==> config.mk <==
export PLATFORM = ihp-sg13g2
export DESIGN_NAME = cdb_broadcaster
export DESIGN_NICKNAME = d
export VERILOG_FILES = /design/src/rtl/cdb_broadcaster_pkg.sv /design/src/rtl/cdb_broadcaster_rr_pick.sv /design/src/rtl/cdb_broadcaster.sv
export SDC_FILE = /design/constraint.sdc
export NUM_CORES = 1
export LEC_CHECK = 0
export BUFFER_PORTS_ARGS = -buffer_cell sg13g2_buf_2
export CAP_MARGIN = 40
export CORE_UTILIZATION = 35
export CTS_CLUSTER_SIZE = 5
export DETAILED_ROUTE_END_ITERATION = 6
export GPL_TIMING_DRIVEN = 0
export PLACE_DENSITY_LB_ADDON = 0.2
export SLEW_MARGIN = 25
export SYNTH_ARGS = -nofsm -noshare
export SYNTH_HDL_FRONTEND = slang
export SYNTH_SLANG_ARGS = --single-unit
==> constraint.sdc <==
create_clock -name clk -period 2.5 [get_ports clk]
set_input_delay 0.375 -clock clk [delete_from_list [all_inputs] [get_ports clk]]
set_output_delay 0.375 -clock clk [all_outputs]
set_load 0.01 [all_outputs]
==> src/rtl/cdb_broadcaster_pkg.sv <==
// Shared definitions for the common-data-bus transmit side.
//   NUM_FU      number of result producers on the bus
//   RESULT_W    result data width
//   TAG_W       reservation-station label width
//   LABEL_NONE  label meaning "no producer / value already valid"
//   fuIdx_e     producer index on require/requireAC (ALU, MUL, DIV, load/store)
//   wrapInc     increment modulo n, used for the round-robin pointer
package cdb_broadcaster_pkg;

  localparam int unsigned NUM_FU   = 4;
  localparam int unsigned RESULT_W = 32;
  localparam int unsigned TAG_W    = 4;

  localparam logic [TAG_W-1:0] LABEL_NONE = '0;

  typedef enum logic [1:0] {
    FU_ALU = 2'd0,
    FU_MUL = 2'd1,
    FU_DIV = 2'd2,
    FU_LS  = 2'd3
  } fuIdx_e;

  function automatic int unsigned wrapInc(input int unsigned v, input int unsigned n);
    return (v + 32'd1 >= n) ? 32'd0 : v + 32'd1;
  endfunction

endpackage

==> src/rtl/cdb_broadcaster_rr_pick.sv <==
// Combinational round-robin picker.
// Grants the first set bit of valid at or after index ptr, wrapping modulo
// NUM_SRC.
//   valid  in   NUM_SRC  occupied slots
//   ptr    in   PTR_W    highest-priority index this cycle
//   grant  out  NUM_SRC  one-hot grant (all zero when nothing is valid)
//   any    out  1        some slot was granted
module rr_pick
  import cdb_broadcaster_pkg::*;
#(
  parameter int unsigned NUM_SRC = NUM_FU,
  parameter int unsigned PTR_W   = 2
) (
  input  logic [NUM_SRC-1:0] valid,
  input  logic [PTR_W-1:0]   ptr,
  output logic [NUM_SRC-1:0] grant,
  output logic               any
);

  always_comb begin
    logic [PTR_W-1:0] idx;
    grant = '0;
    any   = 1'b0;
    idx   = '0;
    for (int unsigned k = 0; k < NUM_SRC; k++) begin
      idx = PTR_W'((32'(ptr) + k) % NUM_SRC);
      if (!any && valid[idx]) begin
        grant[idx] = 1'b1;
        any        = 1'b1;
      end
    end
  end

endmodule

==> src/rtl/cdb_broadcaster.sv <==
// Common data bus transmit side. Each producer owns a one-entry result slot;
// one occupied slot per cycle is chosen round-robin and driven onto the
// registered broadcast seen by the register file and reservation stations.
//   clk        in   1                rising-edge clock
//   nRST       in   1                asynchronous active-low reset
//   require    in   NUM_SRC          per-unit result valid
//   dataIn     in   NUM_SRC*DATA_W   per-unit result, slice i = [i*DATA_W +: DATA_W]
//   labelIn    in   NUM_SRC*LABEL_W  per-unit producer label, slice i = [i*LABEL_W +: LABEL_W]
//   requireAC  out  NUM_SRC          per-unit accept (combinational)
//   BCEN       out  1                broadcast valid
//   BClabel    out  LABEL_W          broadcast label
//   BCdata     out  DATA_W           broadcast data
//   busy       out  NUM_SRC          slot occupied
module cdb_broadcaster
  import cdb_broadcaster_pkg::*;
#(
  parameter int unsigned NUM_SRC = NUM_FU,
  parameter int unsigned DATA_W  = RESULT_W,
  parameter int unsigned LABEL_W = TAG_W
) (
  input  logic                       clk,
  input  logic                       nRST,
  input  logic [NUM_SRC-1:0]         require,
  input  logic [NUM_SRC*DATA_W-1:0]  dataIn,
  input  logic [NUM_SRC*LABEL_W-1:0] labelIn,
  output logic [NUM_SRC-1:0]         requireAC,
  output logic                       BCEN,
  output logic [LABEL_W-1:0]         BClabel,
  output logic [DATA_W-1:0]          BCdata,
  output logic [NUM_SRC-1:0]         busy
);

  localparam int unsigned PTR_W = (NUM_SRC > 1) ? $clog2(NUM_SRC) : 1;

  logic [NUM_SRC-1:0] slotValid;
  logic [LABEL_W-1:0] slotLabel [NUM_SRC];
  logic [DATA_W-1:0]  slotData  [NUM_SRC];

  logic [PTR_W-1:0]   ptr;
  logic [NUM_SRC-1:0] grant;
  logic               anyValid;
  logic [PTR_W-1:0]   grantIdx;
  logic [LABEL_W-1:0] grantLabel;
  logic [DATA_W-1:0]  grantData;

  rr_pick #(
    .NUM_SRC (NUM_SRC),
    .PTR_W   (PTR_W)
  ) uPick (
    .valid (slotValid),
    .ptr   (ptr),
    .grant (grant),
    .any   (anyValid)
  );

  // A slot being broadcast this cycle is free again at the edge, so it may
  // take the next result at the same time (one result per unit per cycle).
  always_comb begin
    requireAC = require & {NUM_SRC{nRST}} & (~slotValid | grant);
    busy      = slotValid;
  end

  always_comb begin
    grantIdx   = '0;
    grantLabel = '0;
    grantData  = '0;
    for (int unsigned i = 0; i < NUM_SRC; i++) begin
      if (grant[i]) begin
        grantIdx   = PTR_W'(i);
        grantLabel = slotLabel[i];
        grantData  = slotData[i];
      end
    end
  end

  // Label-none results are accepted to release the producer but never
  // occupy the slot, so they can never reach the bus.
  always_ff @(posedge clk or negedge nRST) begin
    if (!nRST) begin
      slotValid <= '0;
      for (int unsigned i = 0; i < NUM_SRC; i++) begin
        slotLabel[i] <= '0;
        slotData[i]  <= '0;
      end
    end else begin
      for (int unsigned i = 0; i < NUM_SRC; i++) begin
        if (requireAC[i]) begin
          slotValid[i] <= (labelIn[i*LABEL_W +: LABEL_W] != LABEL_W'(LABEL_NONE));
          slotLabel[i] <= labelIn[i*LABEL_W +: LABEL_W];
          slotData[i]  <= dataIn[i*DATA_W +: DATA_W];
        end else if (grant[i]) begin
          slotValid[i] <= 1'b0;
        end
      end
    end
  end

  // Idle cycles clear the label but keep the last data word on the bus.
  always_ff @(posedge clk or negedge nRST) begin
    if (!nRST) begin
      ptr     <= '0;
      BCEN    <= 1'b0;
      BClabel <= '0;
      BCdata  <= '0;
    end else if (anyValid) begin
      ptr     <= PTR_W'(wrapInc(32'(grantIdx), NUM_SRC));
      BCEN    <= 1'b1;
      BClabel <= grantLabel;
      BCdata  <= grantData;
    end else begin
      BCEN    <= 1'b0;
      BClabel <= '0;
    end
  end

endmodule

==> results.ini, run 1 <==
[outcome]
status=complete, but fails checks
failed_checks=max-fanout violations

[cells_and_area]
drive_above_1_share_pct=32.8
antennaDiodeCount=0
instances_no_fill=887
area_growth_syn_to_layout_pct=26.8
num-fill-cells=2335
finalNetCount=1034
final_area_mm2=0.0182

[synth]
seq_area_frac_synth_pct=63.9
synth_top_cell_area_share_pct=63.9
yosys.area.top_type=dfrbpq_1
synthTopCellsByCount=dfrbpq_1 (187), mux2_1 (144), a22oi_1 (68)
ys.flop_type=dfrbpq_1
syn_area_mm2=0.0143
synth-seq-cells=187
yosys_warnings=1
synthCells=567
synth_area_per_cell_um2=25.3
synthDistinctLibCells=24
synth_fp_nets=717
synth.area.top_cells=dfrbpq_1 (64%), mux2_1 (18%), a22oi_1 (5.1%), a221oi_1 (3.5%), buf_4 (1.7%)
yosysMostFrequentCell=dfrbpq_1

[die]
pin_count=195
initial_core_util_pct=35.4
taps=0
fp.dieArea_mm2=0.0564
die_w_um=237
coreArea_mm2=0.0405
num_rows=53
fp.dieH_um=237

[place]
postPlaceCellArea_mm2=0.0166
gp_congestion=0.514
port_buffers=194
dp_hpwl_mm=28.0
dp.cells=832
dpl_worst_slack_ps=-545

[drt]
drt-initial-drc-count=288
drc=0
vias_per_cell=6.45
first_pass_iters=4
ant_nets=0
drt-total-wl_mm=35.1
vias=5724
wl_per_cell_um=39.6

[power]
power_leakage_nw=1530
peakVddDrop_mv=12.8
p_per_area_mw_per_mm2=698
power_mw=12.7

[worst_setup_path]
path_cells=buf_4 -> buf_1 -> nor2b_1 -> a221oi_1 -> a21oi_1 -> buf_4 -> buf_2 -> buf_8 -> buf_2 -> buf_2
cp_slowest_cell=buf_2
critPathRequiredTime_ps=2120
cpLargestDelayFamily=buffers and inverters
critPathKind=reg2out
start_kind=flop
cpMostUsedCell=buf_2
end_kind=primary output
cp.arrival_ps=1940
path_buf_inv=7
cpPeakStageDelay_ps=220
cp_max_fo=8

[timing]
rsz0062_at_grt=false
worstMarginPinSlew_ps=302
drv_fanout=1
worst_slack_ps=184
period_share_pct=92.6
period_needed_ps=2320
hold_viol=0
fmax_ghz=0.432
finalMaxSlewViolations=0
skew_ps=7.97
maxSlewHeadroom_pct=88.0
setup_violations=0
timing.hold.ws_ps=188

[global_route]
grt_pass1_wl_mm=50.9
antenna_found_initial=0
grt_pass1_vias=6477
grt.total_usage_pct=8.20
globalRouteOverflowTotal=0
grt_max_degree=17

[clock_tree]
cts_root_buf=buf_8
clk_pin_slew_ps=30
cts.sinks=187
clock_latency_ps=370
cts.htree.levels=5
numCtsBuffers=49
cts_tree=done
clockBufferDepth=3

[worst_hold_path]
holdCritPathClass=in2reg

[flow_run]
max_cap_violations=0

==> cell families after synthesis <==
family / after synthesis / share of synthesized area (%)
buf+inv: 80 / 5.92
compound gates: 113 / 9.35
simple gates: 43 / 2.59
mux: 144 / 18.2
flops: 187 / 63.9
==> layer usage <==
| layer | up-vias | wire length [µm] | global-route usage (%) |
|---|---|---|---|
| Metal1 | 2883 | - | - |
| Metal2 | 2764 | 18600 | 19.4 |
| Metal3 | 77 | 16200 | 13.8 |
| Metal4 | 0 | 309 | 0 |
| Metal5 | - | 0 | 0 |
==> through the flow <==
stage                     TNS [ps]  util [%]
after global placement     -170840      39.8
after detailed placement    -17320      41.0
after global routing             0      44.9
after floorplan                  0         -
final                            0      44.9
after CTS                        0      44.9
==> area by class of cell <==
cell class | count | area, µm² | area share, %
inverters | 37 | 201 | 1.11
repair buffers | 266 | 2310 | 12.7
clock buffers | 49 | 1500 | 8.28
plain buffers | 43 | 648 | 3.56
clock inverters | 5 | 27.2 | 0.150
flip-flops and latches | 187 | 9160 | 50.4
multi-input cells | 300 | 4330 | 23.8
==> final timing paths <==
check / start / endpoint / slack [ps] / cells after the start
min in group asynchronous: nRST / slotData[9]$_DFFE_PN0P_ / 430 / 2
min: dataIn[10] / slotData[106]$_DFFE_PN0P_ / 190 / 2
min reg2reg: BCdata[10]$_DFFE_PN0P_ / BCdata[10]$_DFFE_PN0P_ / 300 / 2
max: ptr[1]$_DFFE_PN0P_ / requireAC[0] / 180 / 10
max in group asynchronous: nRST / BCdata[3]$_DFFE_PN0P_ / 1330 / 5
max reg2reg: ptr[1]$_DFFE_PN0P_ / BCdata[27]$_DFFE_PN0P_ / 570 / 11
==> power by group <==
part	total [mW]	internal, mW	switching [mW]
Sequential	6.68	6.16	0.520
Combinational	3.15	1.66	1.50
Clock	2.85	1.90	0.944
==> placed cells by master (no fill, tap or decap) <==
cell type  instances
buf_2            213
dfrbpq_1         187
mux2_1           144
buf_1             70
a22oi_1           68
inv_1             42
buf_8             38
a221oi_1          35
buf_16            19
buf_4             18
nand2_1           13
o21ai_1            6
nor2b_1            5
nor2_1             5
nand2b_1           4
nand3_1            4
nor4_1             4
a21oi_1            3
or2_1              2
nor2_2             2
nor3_1             2
a21o_1             1
nor2b_2            1
and2_1             1
==> repair_timing <==
| action | in CTS | in global routing |
|---|---|---|
| pin swaps | 0 | 1 |
| hold endpoints to repair | 0 | 0 |
| endpoints found under the setup margin | 7 | 2 |
| hold buffers | 0 | 0 |
| setup buffers | 0 | 2 |
| resized for setup | 10 | 2 |
==> flip-flops by register name (all words and copies together) (netlist names) <==
| register | count |
|---|---|
| slotLabel | 16 |
| BCdata | 32 |
| busy | 4 |
| ptr | 2 |
| BCEN | 1 |
| BClabel | 4 |
| slotData | 128 |
Note: power is estimated with default switching activity, not from simulation.
==> run 2, diff against run 1 <==
Settings changed: PLACE_DENSITY set to 0.57, PLACE_DENSITY_LB_ADDON 0.2 to not set.
==> results.ini, run 2 (synthesis gave the netlist of run 1 again) <==
[power]
p_seq_share_pct=52.6  ; about the same
power_leakage_nw=1540  ; +0.19%
comb_power_share_pct=24.9  ; about the same
p_switching_mw=2.95  ; -0.42%
swShare_pct=23.3  ; -0.063 points
p_int_mw=9.72  ; about the same
peakVddDrop_mv=9.57  ; -25%
p_per_area_mw_per_mm2=696  ; -0.24%
pwr-share-clk_pct=22.5  ; about the same

[cells_and_area]
drive_above_1_share_pct=32.8  ; unchanged
finalNetCount=1034  ; unchanged
num-fill-cells=2319  ; -0.69%
largest_reg_flops=128  ; unchanged
top_register=slotData
seqCellArea_mm2=0.00916  ; unchanged
multi_input_area_mm2=0.00433  ; unchanged
instances_no_fill=887  ; unchanged
mostFrequentLayoutCells=buf_2 (210), dfrbpq_1 (187), mux2_1 (144)
final_common_cell=buf_2
area_growth_syn_to_layout_pct=26.9  ; about the same
antennaDiodeCount=0  ; unchanged
largest_registers=slotData (128), BCdata (32), slotLabel (16)

[worst_setup_path]
end_kind=primary output
cp_max_fo=8  ; unchanged
start_kind=flop
critPathRequiredTime_ps=2120  ; about the same
critPathKind=reg2out
cp.arrival_ps=1970  ; +30 ps

[timing]
drv_fanout=1  ; unchanged
maxSlewHeadroom_pct=86.2  ; -1.7 points
skew_ps=6.12  ; -1.85 ps
worstMarginPinSlew_ps=345  ; +43.0 ps
period_needed_ps=2350  ; +33.0 ps
period_share_pct=94.0  ; +1.3 points
setup_violations=0  ; unchanged
rsz0062_at_grt=false
worst_slack_ps=151  ; -33.0 ps
fmax_ghz=0.426  ; -1.4%
timing.hold.ws_ps=194  ; +5.56 ps
hold_viol=0  ; unchanged
finalMaxSlewViolations=0  ; unchanged

[drt]
drt-total-wl_mm=34.8  ; -0.91%
vias=5529  ; -3.4%
wl_per_cell_um=39.2  ; -0.91%
drt-initial-drc-count=179  ; -38%
drc=0  ; unchanged
vias_per_cell=6.23  ; -3.4%
first_pass_iters=4  ; unchanged
ant_nets=0  ; unchanged

[flow_run]
max_cap_violations=0  ; unchanged

[die]
fp.dieArea_mm2=0.0564  ; unchanged
initial_core_util_pct=35.4  ; unchanged
pin_count=195  ; unchanged
fp.dieH_um=237  ; unchanged
coreArea_mm2=0.0405  ; unchanged
taps=0  ; unchanged
die_w_um=237  ; unchanged
num_rows=53  ; unchanged

[outcome]
status=complete, but fails checks
failed_checks=max-fanout violations

[clock_tree]
cts.htree.levels=5  ; unchanged
clk_pin_slew_ps=30  ; about the same
postCtsHoldBufs=0  ; unchanged
cts.sinks=187  ; unchanged
clockBufferDepth=3  ; unchanged
cts_resized=13  ; +3
cts_tree=done
numCtsBuffers=49  ; unchanged
cts_root_buf=buf_8
cts_setup_buffers=0  ; unchanged
clock_latency_ps=370  ; about the same

[global_route]
grt_pass1_wl_mm=50.0  ; -1.7%
grt.total_usage_pct=8.12  ; -0.074 points
globalRouteOverflowTotal=0  ; unchanged
grt_pass1_vias=6403  ; -1.1%
grt_max_degree=17  ; unchanged
antenna_found_initial=0  ; unchanged

[place]
port_buffers=194  ; unchanged
dpl_worst_slack_ps=-553  ; -7.98 ps
gp_congestion=0.526  ; +2.3%
dp.cells=834  ; +0.24%
dp_hpwl_mm=27.9  ; -0.32%

[worst_hold_path]
holdCritPathClass=in2reg

run 2: per-stage QoR:
stage / power [mW] / util [%] / area, µm² / TNS [ps]
final: 12.7 / 44.9 / 18200 / 0
after detailed placement: 9.88 / 41.1 / 16600 / -15200
after global routing: 13.3 / 44.9 / 18200 / 0
after global placement: 9.67 / 39.8 / 16100 / -225160
after floorplan: 8.58 / - / 14300 / 0
after CTS: 12.8 / 44.9 / 18200 / 0
run 2: layout make-up:
| class | instances | area share (%) |
|---|---|---|
| Buffer | 43 | 3.56 |
| Clock buffer | 49 | 8.27 |
| Clock inverter | 5 | 0.150 |
| Inverter | 37 | 1.11 |
| Multi-Input combinational cell | 300 | 23.8 |
| Sequential cell | 187 | 50.4 |
| Timing Repair Buffer | 266 | 12.8 |
run 2: critical path, stage by stage (launching register included):
cell and delay [ps]:
dfrbpq_1 170, buf_4 70, buf_1 130, a21o_1 130, a221oi_1 120, buf_1 120, nor2_1 60, nor2_2 70
buf_8 90, buf_4 170, buf_16 110, buf_1 210, buf_2 150
run 2: final timing paths:
kind                                                  to                   start  slack, ps  depth (start not counted)
worst max-delay path                        requireAC[1]      ptr[1]$_DFFE_PN0P_        150                         12
worst min-delay path            slotData[33]$_DFFE_PN0P_              dataIn[65]        190                          2
worst max register to register    BCdata[26]$_DFFE_PN0P_      ptr[1]$_DFFE_PN0P_        550                         11
worst min register to register    BCdata[11]$_DFFE_PN0P_  BCdata[11]$_DFFE_PN0P_        300                          2
max in group asynchronous       slotData[19]$_DFFE_PN0P_                    nRST       1380                          5
min in group asynchronous       slotData[95]$_DFFE_PN0P_                    nRST        520                          3
run 2: per-layer routing:
metal   GRT usage [%]  vias to the layer above  wire [µm]  part of all wire [%]
Metal2           18.7                     2596      17900                    51
Metal1              -                     2882          -                     -
Metal5              0                        -          0                     0
Metal3           14.2                       51      16600                    48
Metal4              0                        0        355                   1.0
run 2: power groups by stage:
stage / registers [mW] / logic, mW / clock network (mW)
after floorplan: 6.60 / 1.98 / 0
after global placement: 6.71 / 2.96 / 0
after detailed placement: 6.70 / 3.19 / 0
after CTS: 6.67 / 3.20 / 2.89
after global routing: 6.77 / 3.48 / 3.01
final: 6.66 / 3.15 / 2.86
==> run 3, diff against run 2 <==
Settings changed: CORE_UTILIZATION 35 to 45, PLACE_DENSITY 0.57 to 0.7.
==> results.ini, run 3 (synthesis gave the netlist of run 1 again) <==
[outcome]
status=complete, but fails checks
failed_checks=max-fanout violations

[cells_and_area]
drive_above_1_share_pct=32.6  ; -0.23 points
mostFrequentLayoutCells=buf_2 (211), dfrbpq_1 (187), mux2_1 (144)
final_util_pct=58.7  ; +14 points
finalNetCount=1034  ; unchanged
instances_no_fill=887  ; unchanged
area_growth_syn_to_layout_pct=26.8
antennaDiodeCount=0  ; unchanged
largest_registers=slotData (128), BCdata (32), slotLabel (16)
top_register=slotData
final_area_mm2=0.0182  ; -0.11%
largest_reg_flops=128  ; unchanged
num-fill-cells=1538  ; -34%
final_common_cell=buf_2

[clock_tree]
cts_root_buf=buf_8
cts.sinks=187  ; unchanged
clockBufferDepth=3  ; unchanged
clock_latency_ps=370  ; about the same
cts.htree.levels=5  ; unchanged
cts_tree=done
clk_pin_slew_ps=30  ; about the same
numCtsBuffers=49  ; unchanged

[worst_hold_path]
holdCritPathClass=in2reg

[worst_setup_path]
end_kind=primary output
cpMostUsedCell=buf_1
start_kind=flop
critPathKind=reg2out
cp_slowest_cell=buf_1
cp_max_fo=8  ; unchanged
cp.arrival_ps=1960  ; about the same
path_buf_inv=8  ; unchanged
path_cells=buf_4 -> buf_1 -> a21o_1 -> a221oi_1 -> buf_1 -> nor2_1 -> nor2_2 -> buf_8 -> buf_4 -> buf_16 -> buf_1 -> buf_2
critPathRequiredTime_ps=2120  ; about the same
cpPeakStageDelay_ps=200  ; about the same
cpLargestDelayFamily=buffers and inverters

[drt]
wl_per_cell_um=37.5  ; -4.5%
ant_nets=0  ; unchanged
drt-total-wl_mm=33.2  ; -4.5%
drt-initial-drc-count=248  ; +39%
first_pass_iters=4  ; unchanged
vias_per_cell=6.50  ; +4.3%
drc=0  ; unchanged
vias=5768  ; +4.3%

[timing]
fmax_ghz=0.428  ; +0.63%
period_share_pct=93.4  ; -0.59 points
worstMarginPinSlew_ps=299  ; -46.1 ps
drv_fanout=1  ; unchanged
setup_violations=0  ; unchanged
skew_ps=5.29  ; -0.828 ps
finalMaxSlewViolations=0  ; unchanged
maxSlewHeadroom_pct=88.1  ; +1.8 points
timing.hold.ws_ps=191  ; -2.61 ps
period_needed_ps=2330  ; -14.7 ps
hold_viol=0  ; unchanged
rsz0062_at_grt=false

[global_route]
grt_pass1_vias=6282  ; -1.9%
grt.total_usage_pct=9.67  ; +1.6 points
grt_pass1_wl_mm=48.7  ; -2.6%
grt_max_degree=17  ; unchanged
antenna_found_initial=0  ; unchanged
globalRouteOverflowTotal=0  ; unchanged

[die]
taps=0  ; unchanged
pin_count=195  ; unchanged
coreArea_mm2=0.0310  ; -24%
fp.dieH_um=213  ; -10%
die_w_um=213  ; -10%
fp.dieArea_mm2=0.0456  ; -19%
initial_core_util_pct=46.3  ; +11 points
num_rows=46  ; -13%

[place]
port_buffers=194  ; unchanged
gp_congestion=0.545  ; +3.6%
postPlaceCellArea_mm2=0.0166  ; unchanged
dp_hpwl_mm=26.7  ; -4.2%
dp.cells=834  ; unchanged

[power]
power_leakage_nw=952  ; -38%
peakVddDrop_mv=8.84  ; -7.6%
power_mw=12.6  ; -0.26%
p_per_area_mw_per_mm2=695  ; -0.15%

[flow_run]
max_cap_violations=0  ; unchanged

-- run 3: layer usage --
| metal | global-route usage [%] | wire length (µm) | vias to the layer above | share of wire, % |
|---|---|---|---|---|
| Metal1 | - | - | 2894 | - |
| Metal2 | 24.3 | 17900 | 2758 | 54 |
| Metal3 | 15.2 | 14700 | 116 | 44 |
| Metal4 | 0.0678 | 709 | 0 | 2.1 |
| Metal5 | 0 | 0 | - | 0 |
-- run 3: timing repair --
action / in CTS / in global routing
setup buffers: 0 / 0
setup endpoints to repair: 4 / 3
pin swaps: 0 / 0
endpoints found under the hold margin: 0 / 0
resized for setup: 7 / 3
hold buffers: 0 / 0
-- run 3: final cells by class --
cell class	count	area, µm²	area share (%)
Multi-Input combinational cell	300	4330	23.8
Clock inverter	5	27.2	0.150
Timing Repair Buffer	266	2300	12.7
Sequential cell	187	9160	50.4
Buffer	43	648	3.56
Clock buffer	49	1500	8.28
Inverter	37	201	1.11
-- run 3: worst paths after layout --
path,start,end,slack (ps),cells after the start
max in group asynchronous,nRST,slotData[103]$_DFFE_PN0P_,1420,4
min reg2reg,BCdata[11]$_DFFE_PN0P_,BCdata[11]$_DFFE_PN0P_,300,2
max reg2reg,ptr[1]$_DFFE_PN0P_,BCdata[29]$_DFFE_PN0P_,620,11
min in group asynchronous,nRST,slotData[97]$_DFFE_PN0P_,490,2
min,dataIn[78],slotData[46]$_DFFE_PN0P_,190,2
max,ptr[1]$_DFFE_PN0P_,requireAC[1],170,12
-- run 3: per-stage QoR --
stage	setup TNS [ps]	worst slack, ps
3_5_place_dp	-11530	-432
4_1_cts	0	30.3
3_3_place_gp	-146570	-995
2_1_floorplan	0	1170
6_report	0	166
5_1_grt	0	11.0
-- run 3: report_power, final --
group / switching, mW / total (mW) / internal, mW
Sequential: 0.524 / 6.69 / 6.16
Clock: 0.925 / 2.83 / 1.90
Combinational: 1.47 / 3.12 / 1.65
